<file path="config.mk">
export PLATFORM = asap7
export DESIGN_NAME = regfile_wb_arbiter_flat
export DESIGN_NICKNAME = d
export VERILOG_FILES = /design/src/rtl/regfile_wb_arbiter_if.sv /design/src/rtl/regfile_wb_arbiter.sv /design/src/flat_wrapper.sv
export SDC_FILE = /design/constraint.sdc
export NUM_CORES = 1
export LEC_CHECK = 0
export BUFFER_PORTS_ARGS = -buffer_cell BUFx2_ASAP7_75t_R
export CELL_PAD_IN_SITES_DETAIL_PLACEMENT = 1
export CELL_PAD_IN_SITES_GLOBAL_PLACEMENT = 1
export CORE_MARGIN = 1
export CORE_UTILIZATION = 30
export CORNER = BC
export CTS_BUF_LIST = BUFx16f_ASAP7_75t_R
export DETAILED_ROUTE_END_ITERATION = 8
export PLACE_DENSITY_LB_ADDON = 0.1
export SLEW_MARGIN = 20
export SYNTH_ARGS = -nofsm -noshare
export SYNTH_HDL_FRONTEND = slang
export SYNTH_SLANG_ARGS = --single-unit
</file>
<file path="constraint.sdc">
# times in ps, capacitances in fF
create_clock -name clk -period 230 [get_ports clk]
set_input_delay 11.5 -clock clk [delete_from_list [all_inputs] [get_ports clk]]
set_output_delay 11.5 -clock clk [all_outputs]
set_load 2 [all_outputs]
</file>
<file path="src/rtl/regfile_wb_arbiter_if.sv">
// rtl/regfile_wb_arbiter_if.sv - writeback request, hazard check and register-file write signals
interface regfile_wb_arbiter_if #(
  parameter int DATA_W = 32,
  parameter int ADDR_W = 5
);
  localparam int NREG = 2 ** ADDR_W;

  // Requester A (ALU result path)
  logic              a_valid;
  logic              a_ready;
  logic [ADDR_W-1:0] a_rd;
  logic [DATA_W-1:0] a_data;

  // Requester B (load/memory return path)
  logic              b_valid;
  logic              b_ready;
  logic [ADDR_W-1:0] b_rd;
  logic [DATA_W-1:0] b_data;

  // Issue-side scoreboard claim and decode-side hazard check
  logic              issue_valid;
  logic [ADDR_W-1:0] issue_rd;
  logic [ADDR_W-1:0] chk_rs1;
  logic [ADDR_W-1:0] chk_rs2;
  logic              hazard;

  // Register file write port
  logic              reg_write;
  logic [ADDR_W-1:0] rd;
  logic [DATA_W-1:0] write_data;
  logic [NREG-1:0]   busy;

  modport slave (
    input  a_valid, a_rd, a_data,
    input  b_valid, b_rd, b_data,
    input  issue_valid, issue_rd, chk_rs1, chk_rs2,
    output a_ready, b_ready, hazard,
    output reg_write, rd, write_data, busy
  );

  modport master (
    output a_valid, a_rd, a_data,
    output b_valid, b_rd, b_data,
    output issue_valid, issue_rd, chk_rs1, chk_rs2,
    input  a_ready, b_ready, hazard,
    input  reg_write, rd, write_data, busy
  );
endinterface

</file>
<file path="src/rtl/regfile_wb_arbiter.sv">
// rtl/regfile_wb_arbiter.sv - round-robin writeback arbiter with busy scoreboard for one register-file write port
module regfile_wb_arbiter #(
  parameter int DATA_W = 32,
  parameter int ADDR_W = 5
) (
  input  logic                 clk,
  input  logic                 reset,
  regfile_wb_arbiter_if.slave  bus
);
  localparam int NREG = 2 ** ADDR_W;

  typedef enum logic {
    GRANT_A = 1'b0,
    GRANT_B = 1'b1
  } grant_e;

  grant_e            last_grant_q, last_grant_d;
  logic              reg_write_q, reg_write_d;
  logic [ADDR_W-1:0] rd_q, rd_d;
  logic [DATA_W-1:0] data_q, data_d;
  logic [NREG-1:0]   busy_q, busy_d;

  logic both_valid;
  logic a_ready, b_ready;
  logic a_fire, b_fire;
  logic hazard;

  // Arbitration: a lone requester (or nobody) sees ready; on conflict the one not granted last wins
  always_comb begin
    both_valid = bus.a_valid && bus.b_valid;
    a_ready    = !both_valid || (last_grant_q == GRANT_B);
    b_ready    = !both_valid || (last_grant_q == GRANT_A);
    a_fire     = bus.a_valid && a_ready;
    b_fire     = bus.b_valid && b_ready;
  end

  // Write stage next state: capture the winner; register 0 completes the handshake but never writes
  always_comb begin
    last_grant_d = last_grant_q;
    reg_write_d  = 1'b0;
    rd_d         = rd_q;
    data_d       = data_q;
    if (a_fire) begin
      last_grant_d = GRANT_A;
      reg_write_d  = (bus.a_rd != '0);
      rd_d         = bus.a_rd;
      data_d       = bus.a_data;
    end else if (b_fire) begin
      last_grant_d = GRANT_B;
      reg_write_d  = (bus.b_rd != '0);
      rd_d         = bus.b_rd;
      data_d       = bus.b_data;
    end
  end

  // Scoreboard next state: clear on commit, then set on issue so a newer producer overrides the clear
  always_comb begin
    busy_d = busy_q;
    if (reg_write_q) begin
      busy_d[rd_q] = 1'b0;
    end
    if (bus.issue_valid && (bus.issue_rd != '0)) begin
      busy_d[bus.issue_rd] = 1'b1;
    end
    busy_d[0] = 1'b0;
  end

  // Read-after-write hazard against the scoreboard only; the in-flight write stage is not bypassed
  always_comb begin
    hazard = ((bus.chk_rs1 != '0) && busy_q[bus.chk_rs1]) ||
             ((bus.chk_rs2 != '0) && busy_q[bus.chk_rs2]);
  end

  // State registers; reset drops any in-flight write and biases the first conflict toward A
  always_ff @(posedge clk or posedge reset) begin
    if (reset) begin
      last_grant_q <= GRANT_B;
      reg_write_q  <= 1'b0;
      rd_q         <= '0;
      data_q       <= '0;
      busy_q       <= '0;
    end else begin
      last_grant_q <= last_grant_d;
      reg_write_q  <= reg_write_d;
      rd_q         <= rd_d;
      data_q       <= data_d;
      busy_q       <= busy_d;
    end
  end

  assign bus.a_ready    = a_ready;
  assign bus.b_ready    = b_ready;
  assign bus.hazard     = hazard;
  assign bus.reg_write  = reg_write_q;
  assign bus.rd         = rd_q;
  assign bus.write_data = data_q;
  assign bus.busy       = busy_q;
endmodule

</file>
<file path="src/flat_wrapper.sv">
// flat-port wrapper written by rule: the top's interface ports become plain ports
module regfile_wb_arbiter_flat 
#(
  parameter int DATA_W = 32,
  parameter int ADDR_W = 5
)
  (clk, reset, bus_a_valid, bus_a_rd, bus_a_data, bus_b_valid, bus_b_rd, bus_b_data, bus_issue_valid, bus_issue_rd, bus_chk_rs1, bus_chk_rs2, bus_a_ready, bus_b_ready, bus_hazard, bus_reg_write, bus_rd, bus_write_data, bus_busy);
  regfile_wb_arbiter_if #(.DATA_W(DATA_W), .ADDR_W(ADDR_W)) bus_i ();
  input  logic clk;
  input  logic reset;
  input wire logic [$bits(bus_i.a_valid)-1:0] bus_a_valid;
  input wire logic [$bits(bus_i.a_rd)-1:0] bus_a_rd;
  input wire logic [$bits(bus_i.a_data)-1:0] bus_a_data;
  input wire logic [$bits(bus_i.b_valid)-1:0] bus_b_valid;
  input wire logic [$bits(bus_i.b_rd)-1:0] bus_b_rd;
  input wire logic [$bits(bus_i.b_data)-1:0] bus_b_data;
  input wire logic [$bits(bus_i.issue_valid)-1:0] bus_issue_valid;
  input wire logic [$bits(bus_i.issue_rd)-1:0] bus_issue_rd;
  input wire logic [$bits(bus_i.chk_rs1)-1:0] bus_chk_rs1;
  input wire logic [$bits(bus_i.chk_rs2)-1:0] bus_chk_rs2;
  output wire logic [$bits(bus_i.a_ready)-1:0] bus_a_ready;
  output wire logic [$bits(bus_i.b_ready)-1:0] bus_b_ready;
  output wire logic [$bits(bus_i.hazard)-1:0] bus_hazard;
  output wire logic [$bits(bus_i.reg_write)-1:0] bus_reg_write;
  output wire logic [$bits(bus_i.rd)-1:0] bus_rd;
  output wire logic [$bits(bus_i.write_data)-1:0] bus_write_data;
  output wire logic [$bits(bus_i.busy)-1:0] bus_busy;
  assign bus_i.a_valid = bus_a_valid;
  assign bus_i.a_rd = bus_a_rd;
  assign bus_i.a_data = bus_a_data;
  assign bus_i.b_valid = bus_b_valid;
  assign bus_i.b_rd = bus_b_rd;
  assign bus_i.b_data = bus_b_data;
  assign bus_i.issue_valid = bus_issue_valid;
  assign bus_i.issue_rd = bus_issue_rd;
  assign bus_i.chk_rs1 = bus_chk_rs1;
  assign bus_i.chk_rs2 = bus_chk_rs2;
  assign bus_a_ready = bus_i.a_ready;
  assign bus_b_ready = bus_i.b_ready;
  assign bus_hazard = bus_i.hazard;
  assign bus_reg_write = bus_i.reg_write;
  assign bus_rd = bus_i.rd;
  assign bus_write_data = bus_i.write_data;
  assign bus_busy = bus_i.busy;
  regfile_wb_arbiter #(.DATA_W(DATA_W), .ADDR_W(ADDR_W)) u_core (.clk(clk), .reset(reset), .bus(bus_i));
endmodule
</file>
==> flow_summary.json, run 1 <==
{
  "outcome": "finished, final reports clean",
  "avgRoutedWirePerCell_um": 2.15,
  "grt_start_max_net_pins": 77,
  "min_from": "bus_a_data[3]",
  "synthArstFlopShare_pct": 100,
  "cts_repair_resize_count": 0,
  "final.fill_count": 1562,
  "grt_pass1_vias": 6358,
  "fp.dieArea_um2": 286,
  "path_class": "reg -> out",
  "yosys_most_used_dff": "DFFASRHQNx1",
  "drv_slew": 0,
  "drtAntennaViolNets": 0,
  "hold_end": "u_core.bus.write_data[3]",
  "die_y_um": 16.9,
  "peakVddDrop_mv": 5.87,
  "min_path_type": "in -> reg",
  "hold_path_depth": 3,
  "area.growth.synth_to_final_pct": 40.0,
  "yosysSeqAreaShare_pct": 39.8,
  "r2r_cells": 4,
  "drive_gt1_share_pct": 41.9,
  "timing.final.crit_share_pct": 97.0,
  "tightest_slew_ps": 114,
  "dpl.cell_count": 850,
  "grt_use_total_pct": 8.89,
  "finish.utilization_pct": 43.1,
  "yosys_warnings": 1,
  "cts-root-buf": "BUFx16f",
  "yosys.area.top_type": "DFFASRHQNx1",
  "drv_cap": 0,
  "core_um2": 217,
  "cts_buffer_depth": 2,
  "ys_seq_elements": 70,
  "path_clk_slew_ps": 8,
  "r2r_end": "u_core.bus.write_data[22]",
  "stdcell_count": 971,
  "via_per_inst": 6.60,
  "r2r_slack_ps": 44,
  "setup_viol": 0,
  "cts_max_level": 3,
  "yosys-top-cells-count": "110 x AO21x1, 95 x INVx1, 70 x DFFASRHQNx1",
  "diodes": 0,
  "period_needed_ps": 223,
  "critPathRequiredTime_ps": 219,
  "max_freq_ghz": 4.48,
  "finalHoldViolCount": 0,
  "cts_tree": "built",
  "rsz0062_at_grt": "no",
  "place_area_um2": 82.3,
  "synth.area.top_cells": "DFFASRHQNx1 40%, AO21x1 14%, AO32x1 6.5%, INVx1 6.2%, AND2x2 6.0%",
  "clkLatencyLatePin_ps": 37,
  "rows": 54,
  "synth.most_common_cell": "AO21x1",
  "crit_arrival_ps": 212,
  "drc": 0,
  "powerDensity_mw_per_mm2": 22400,
  "power_mw": 2.09,
  "p_leak_nw": 45.6,
  "postSynthAreaPerCell_um2": 0.123,
  "yosysUniqueCellTypes": 25,
  "place_congestion": 0.550,
  "io_pins": 167,
  "dr.pass1.iters": 4,
  "timing.rr.start": "u_core.last_grant_q",
  "drt_iter0_drc": 101,
  "final_area_um2": 93.4,
  "finalClockSkew_ps": 2.43,
  "dpl.hpwl_mm": 1.55,
  "grt_pass1_wl_mm": 3.22,
  "die_w_um": 16.9,
  "synth_cells": 542,
  "cp-end-kind": "primary output",
  "fin_setup_tns_ps": 0,
  "layout.nets": 952,
  "critical_path.max_fanout": 4,
  "cts-buffers-inserted": 9,
  "cp-start-kind": "flop",
  "max_slew_margin_pct": 64.2,
  "yosysTopAreaCellShare_pct": 39.8,
  "overflow": 0,
  "clkSinkCount": 70,
  "wl_mm": 2.09,
  "syn_area_um2": 66.7,
  "num_vias": 6407,
  "initial_core_util_pct": 30.8,
  "port_buffers": 165
}
==> per-stage QoR <==
step	setup WS (ps)	hold slack, ps
floorplan	34.0	7.14
CTS	0.352	0.0952
global placement	33.9	21.6
finish	6.94	0.706
detailed placement	31.3	22.0
global route	0.150	0.102
==> state kept, by name (all words and copies together), names as in the netlist <==
| register | count |
|---|---|
| u_core.last_grant_q | 1 |
| u_core.bus.busy | 31 |
| u_core.bus.reg_write | 1 |
| u_core.bus.rd | 5 |
| u_core.bus.write_data | 32 |
==> worst max-delay path by stage <==
stage	startpoint	to	depth (start not counted)
after floorplan	reset	u_core.last_grant_q	1
after global placement	bus_chk_rs2[0]	bus_hazard	8
after detailed placement	bus_chk_rs2[0]	bus_hazard	8
after CTS	u_core.bus.busy[7]	bus_hazard	7
after global routing	u_core.bus.busy[11]	bus_hazard	7
final	u_core.bus.busy[11]	bus_hazard	7
==> final cells by class <==
type | count | area [um^2] | share of cell area [%]
clock buffer | 9 | 2.89 | 3.09
clock inverter | 7 | 0.335 | 0.359
inverter | 95 | 4.17 | 4.47
multi-input combinational | 335 | 32.7 | 35.0
sequential | 70 | 26.5 | 28.4
tap | 108 | 3.15 | 3.37
tie | 71 | 3.11 | 3.33
timing repair buffer | 276 | 20.5 | 22.0
==> routing by layer <==
layer  vias to the layer above  global-route usage (%)  routed length [um]
M5                           0                    3.20                  90
M1                        2436                       -                   -
M2                        3548                    18.5                 788
M4                          88                    3.46                 194
M7                           -                       0                   0
M6                           0                       0                   0
M3                         335                    18.2                1020
==> power by group <==
group / internal [mW] / switching, mW
logic: 0.446 / 0.414
clock network: 0.361 / 0.201
registers: 0.559 / 0.109
total: 1.37 / 0.724
==> worst max-delay path, cell delays in order (launching register included) <==
cell and delay (ps):
DFFASRHQNx1 49, NAND2x1 8, OA211x2 29, OR3x1 20, AND3x1 13, OR3x1 20, AO221x1 21, BUFx2 15
==> logic make-up (layout without fill, tap and decap cells) <==
| family | Yosys count | after routing | share of synthesized area [%] |
|---|---|---|---|
| other cells | 2 | 71 | 0.131 |
| simple gates | 126 | 126 | 16.7 |
| compound gates | 209 | 209 | 32.2 |
| flops | 70 | 70 | 39.8 |
| buf+inv | 135 | 387 | 11.1 |
==> cell usage in the layout, fill, tap and decap left out <==
cell type	instances
BUFx2	258
AO21x1	110
INVx1	99
DFFASRHQNx1	70
TIEHIx1	70
AND2x2	46
AO32x1	37
AOI21x1	28
OA211x2	25
OR3x1	25
NAND2x1	24
AND3x1	20
BUFx3	16
BUFx16f	9
AND4x1	4
INVx2	3
OR2x2	3
OAI22x1	3
OR4x1	2
AO221x1	2
OR5x1	2
AOI221x1	2
BUFx6f	2
AO22x1	1
OAI21x1	1
TIELOx1	1
==> what timing repair did <==
action                                 CTS  global route
endpoints found under the hold margin   66             0
setup buffers                            3             9
hold buffers                            93             0
setup endpoints to repair                1             1
No activity file was read; power rests on OpenSTA's default activity.
==> inputs of run 2 (changes only) <==
Settings changed: CORE_UTILIZATION 30 to 40.
==> run 2 against run 1 <==
  * Power is 0.37% lower
  * Flip-flop and latch count stayed put
  * Clock-buffer cell count stayed put
  * Cell count is 3.2% lower
  * Clock power hardly changed
  * Sequential share of layout area is 0.46 points higher
==> flow_summary.json, run 2 (synthesis results as in run 1) <==
{
  "path_clk_slew_ps": 8,
  "regArea_um2": 26.5,
  "wl_mm": 2.06,
  "drt_iter0_drc": 168,
  "cp-end-kind": "primary output",
  "die_w_um": 14.9,
  "rows": 47,
  "grt_use_total_pct": 11.2,
  "finalHoldViolCount": 0,
  "grt_pass1_wl_mm": 3.21,
  "core_um2": 163,
  "r2r_end": "u_core.bus.write_data[0]",
  "drive_gt1_share_pct": 41.1,
  "layout.nets": 936,
  "multiInputGateArea_um2": 32.7,
  "overflow": 0,
  "hold_path_depth": 3,
  "cts_buffer_depth": 2,
  "final_common_cell": "BUFx2",
  "dpl.hpwl_mm": 1.50,
  "final.fill_count": 1308,
  "diodes": 0,
  "critical_path.max_fanout": 4,
  "largest_reg_flops": 32,
  "powerDensity_mw_per_mm2": 22700,
  "min_path_type": "in -> reg",
  "finalClockSkew_ps": 2.32,
  "setup_viol": 0,
  "num_vias": 6318,
  "timing.rr.start": "u_core.last_grant_q",
  "layout_common_cells": "238 x BUFx2, 110 x AO21x1, 96 x INVx1",
  "path_class": "reg -> out",
  "hold_end": "u_core.bus.rd[1]",
  "port_buffers": 165,
  "max_freq_ghz": 4.48,
  "critPathRequiredTime_ps": 219,
  "cp-start-kind": "flop",
  "busiest_layer": "M3",
  "drv_cap": 0,
  "grtUsagem3_pct": 23.7,
  "die_y_um": 14.9,
  "area.growth.synth_to_final_pct": 37.8,
  "place_congestion": 0.589,
  "clkSinkCount": 70,
  "io_pins": 167,
  "cts_tree": "built",
  "initial_core_util_pct": 40.9,
  "place_area_um2": 82.0,
  "grt_start_max_net_pins": 77,
  "timing.final.crit_share_pct": 97.1,
  "drc": 0,
  "dr.pass1.iters": 4,
  "whs_ps": 1.72,
  "r2r_cells": 3,
  "max_slew_margin_pct": 67.0,
  "drtAntennaViolNets": 0,
  "p_leak_nw": 45.1,
  "peakVddDrop_mv": 5.84,
  "crit_arrival_ps": 212,
  "use_m4_pct": 4.46,
  "clkLatencyLatePin_ps": 37,
  "outcome": "finished, final reports clean",
  "rsz0062_at_grt": "no",
  "drv_slew": 0,
  "r2r_slack_ps": 63,
  "avgRoutedWirePerCell_um": 2.19,
  "period_needed_ps": 223,
  "fin_setup_tns_ps": 0,
  "cts-root-buf": "BUFx16f",
  "min_from": "bus_a_rd[1]",
  "fp.dieArea_um2": 222,
  "cts-buffers-inserted": 9,
  "use_m2_pct": 22.1,
  "via_per_inst": 6.72,
  "power_mw": 2.08,
  "tightest_slew_ps": 106,
  "cts_max_level": 3,
  "grt_pass1_vias": 6344,
  "final_area_um2": 91.9
}
-- run 2: cell types whose count changed in the layout (fill, tap and decap cells not counted) --
cell    delta
INVx2      +2
INVx1      -3
BUFx3      +3
BUFx2     -20
BUFx6f     +1
-- run 2: how the worst max path moves through the flow --
stage,to,cells after the start,start
after global routing,bus_hazard,7,u_core.bus.busy[3]
after detailed placement,bus_hazard,8,bus_chk_rs2[0]
after global placement,bus_hazard,8,bus_chk_rs2[0]
after CTS,bus_hazard,7,u_core.bus.busy[13]
final,bus_hazard,7,u_core.bus.busy[3]
after floorplan,u_core.last_grant_q,1,reset
-- run 2: area by class of cell --
type | count | area share [%]
tie cells | 71 | 3.38
flip-flops and latches | 70 | 28.9
multi-input cells | 335 | 35.6
well taps | 94 | 2.98
inverters | 95 | 4.54
clock buffers | 9 | 3.14
repair buffers | 260 | 21.2
clock inverters | 6 | 0.349
-- run 2: report_power, final --
group	leakage [nW]	internal, mW	switching, mW	total (mW)
Sequential	8.17	0.559	0.113	0.672
Combinational	33.9	0.444	0.407	0.852
Clock	3.10	0.361	0.198	0.559
Total	45.1	1.36	0.719	2.08
-- run 2: through the flow --
stage | utilization, % | std cells | worst slack (ps)
after global placement | 50.3 | 836 | 34.3
after detailed placement | 50.3 | 836 | 32.0
after CTS | 55.5 | 925 | 0.866
after floorplan | - | 611 | 34.0
after global routing | 56.3 | 940 | 0.130
final | 56.3 | 940 | 6.63
-- run 2: timing repair --
action / 4_1_cts / 5_1_grt
setup buffers: 0 / 15
setup endpoints to repair: 0 / 1
hold buffers: 74 / 0
hold endpoints to repair: 65 / 0
resized for setup: 0 / 1
-- run 2: critical path, stage by stage, from the launching register on --
cell and delay, ps:
DFFASRHQNx1 50, NAND2x1 8, OA211x2 30, OR3x1 21
AND3x1 12, OR3x1 19, AO221x1 21, BUFx3 14
-- run 2: per-layer routing --
layer / share of wire (%) / up-vias / wire length (um)
M1: - / 2403 / -
M2: 33 / 3374 / 678
M3: 51 / 435 / 1050
M4: 11 / 104 / 223
M5: 4.9 / 2 / 100
M6: 0 / 0 / 0
M7: 0 / - / 0
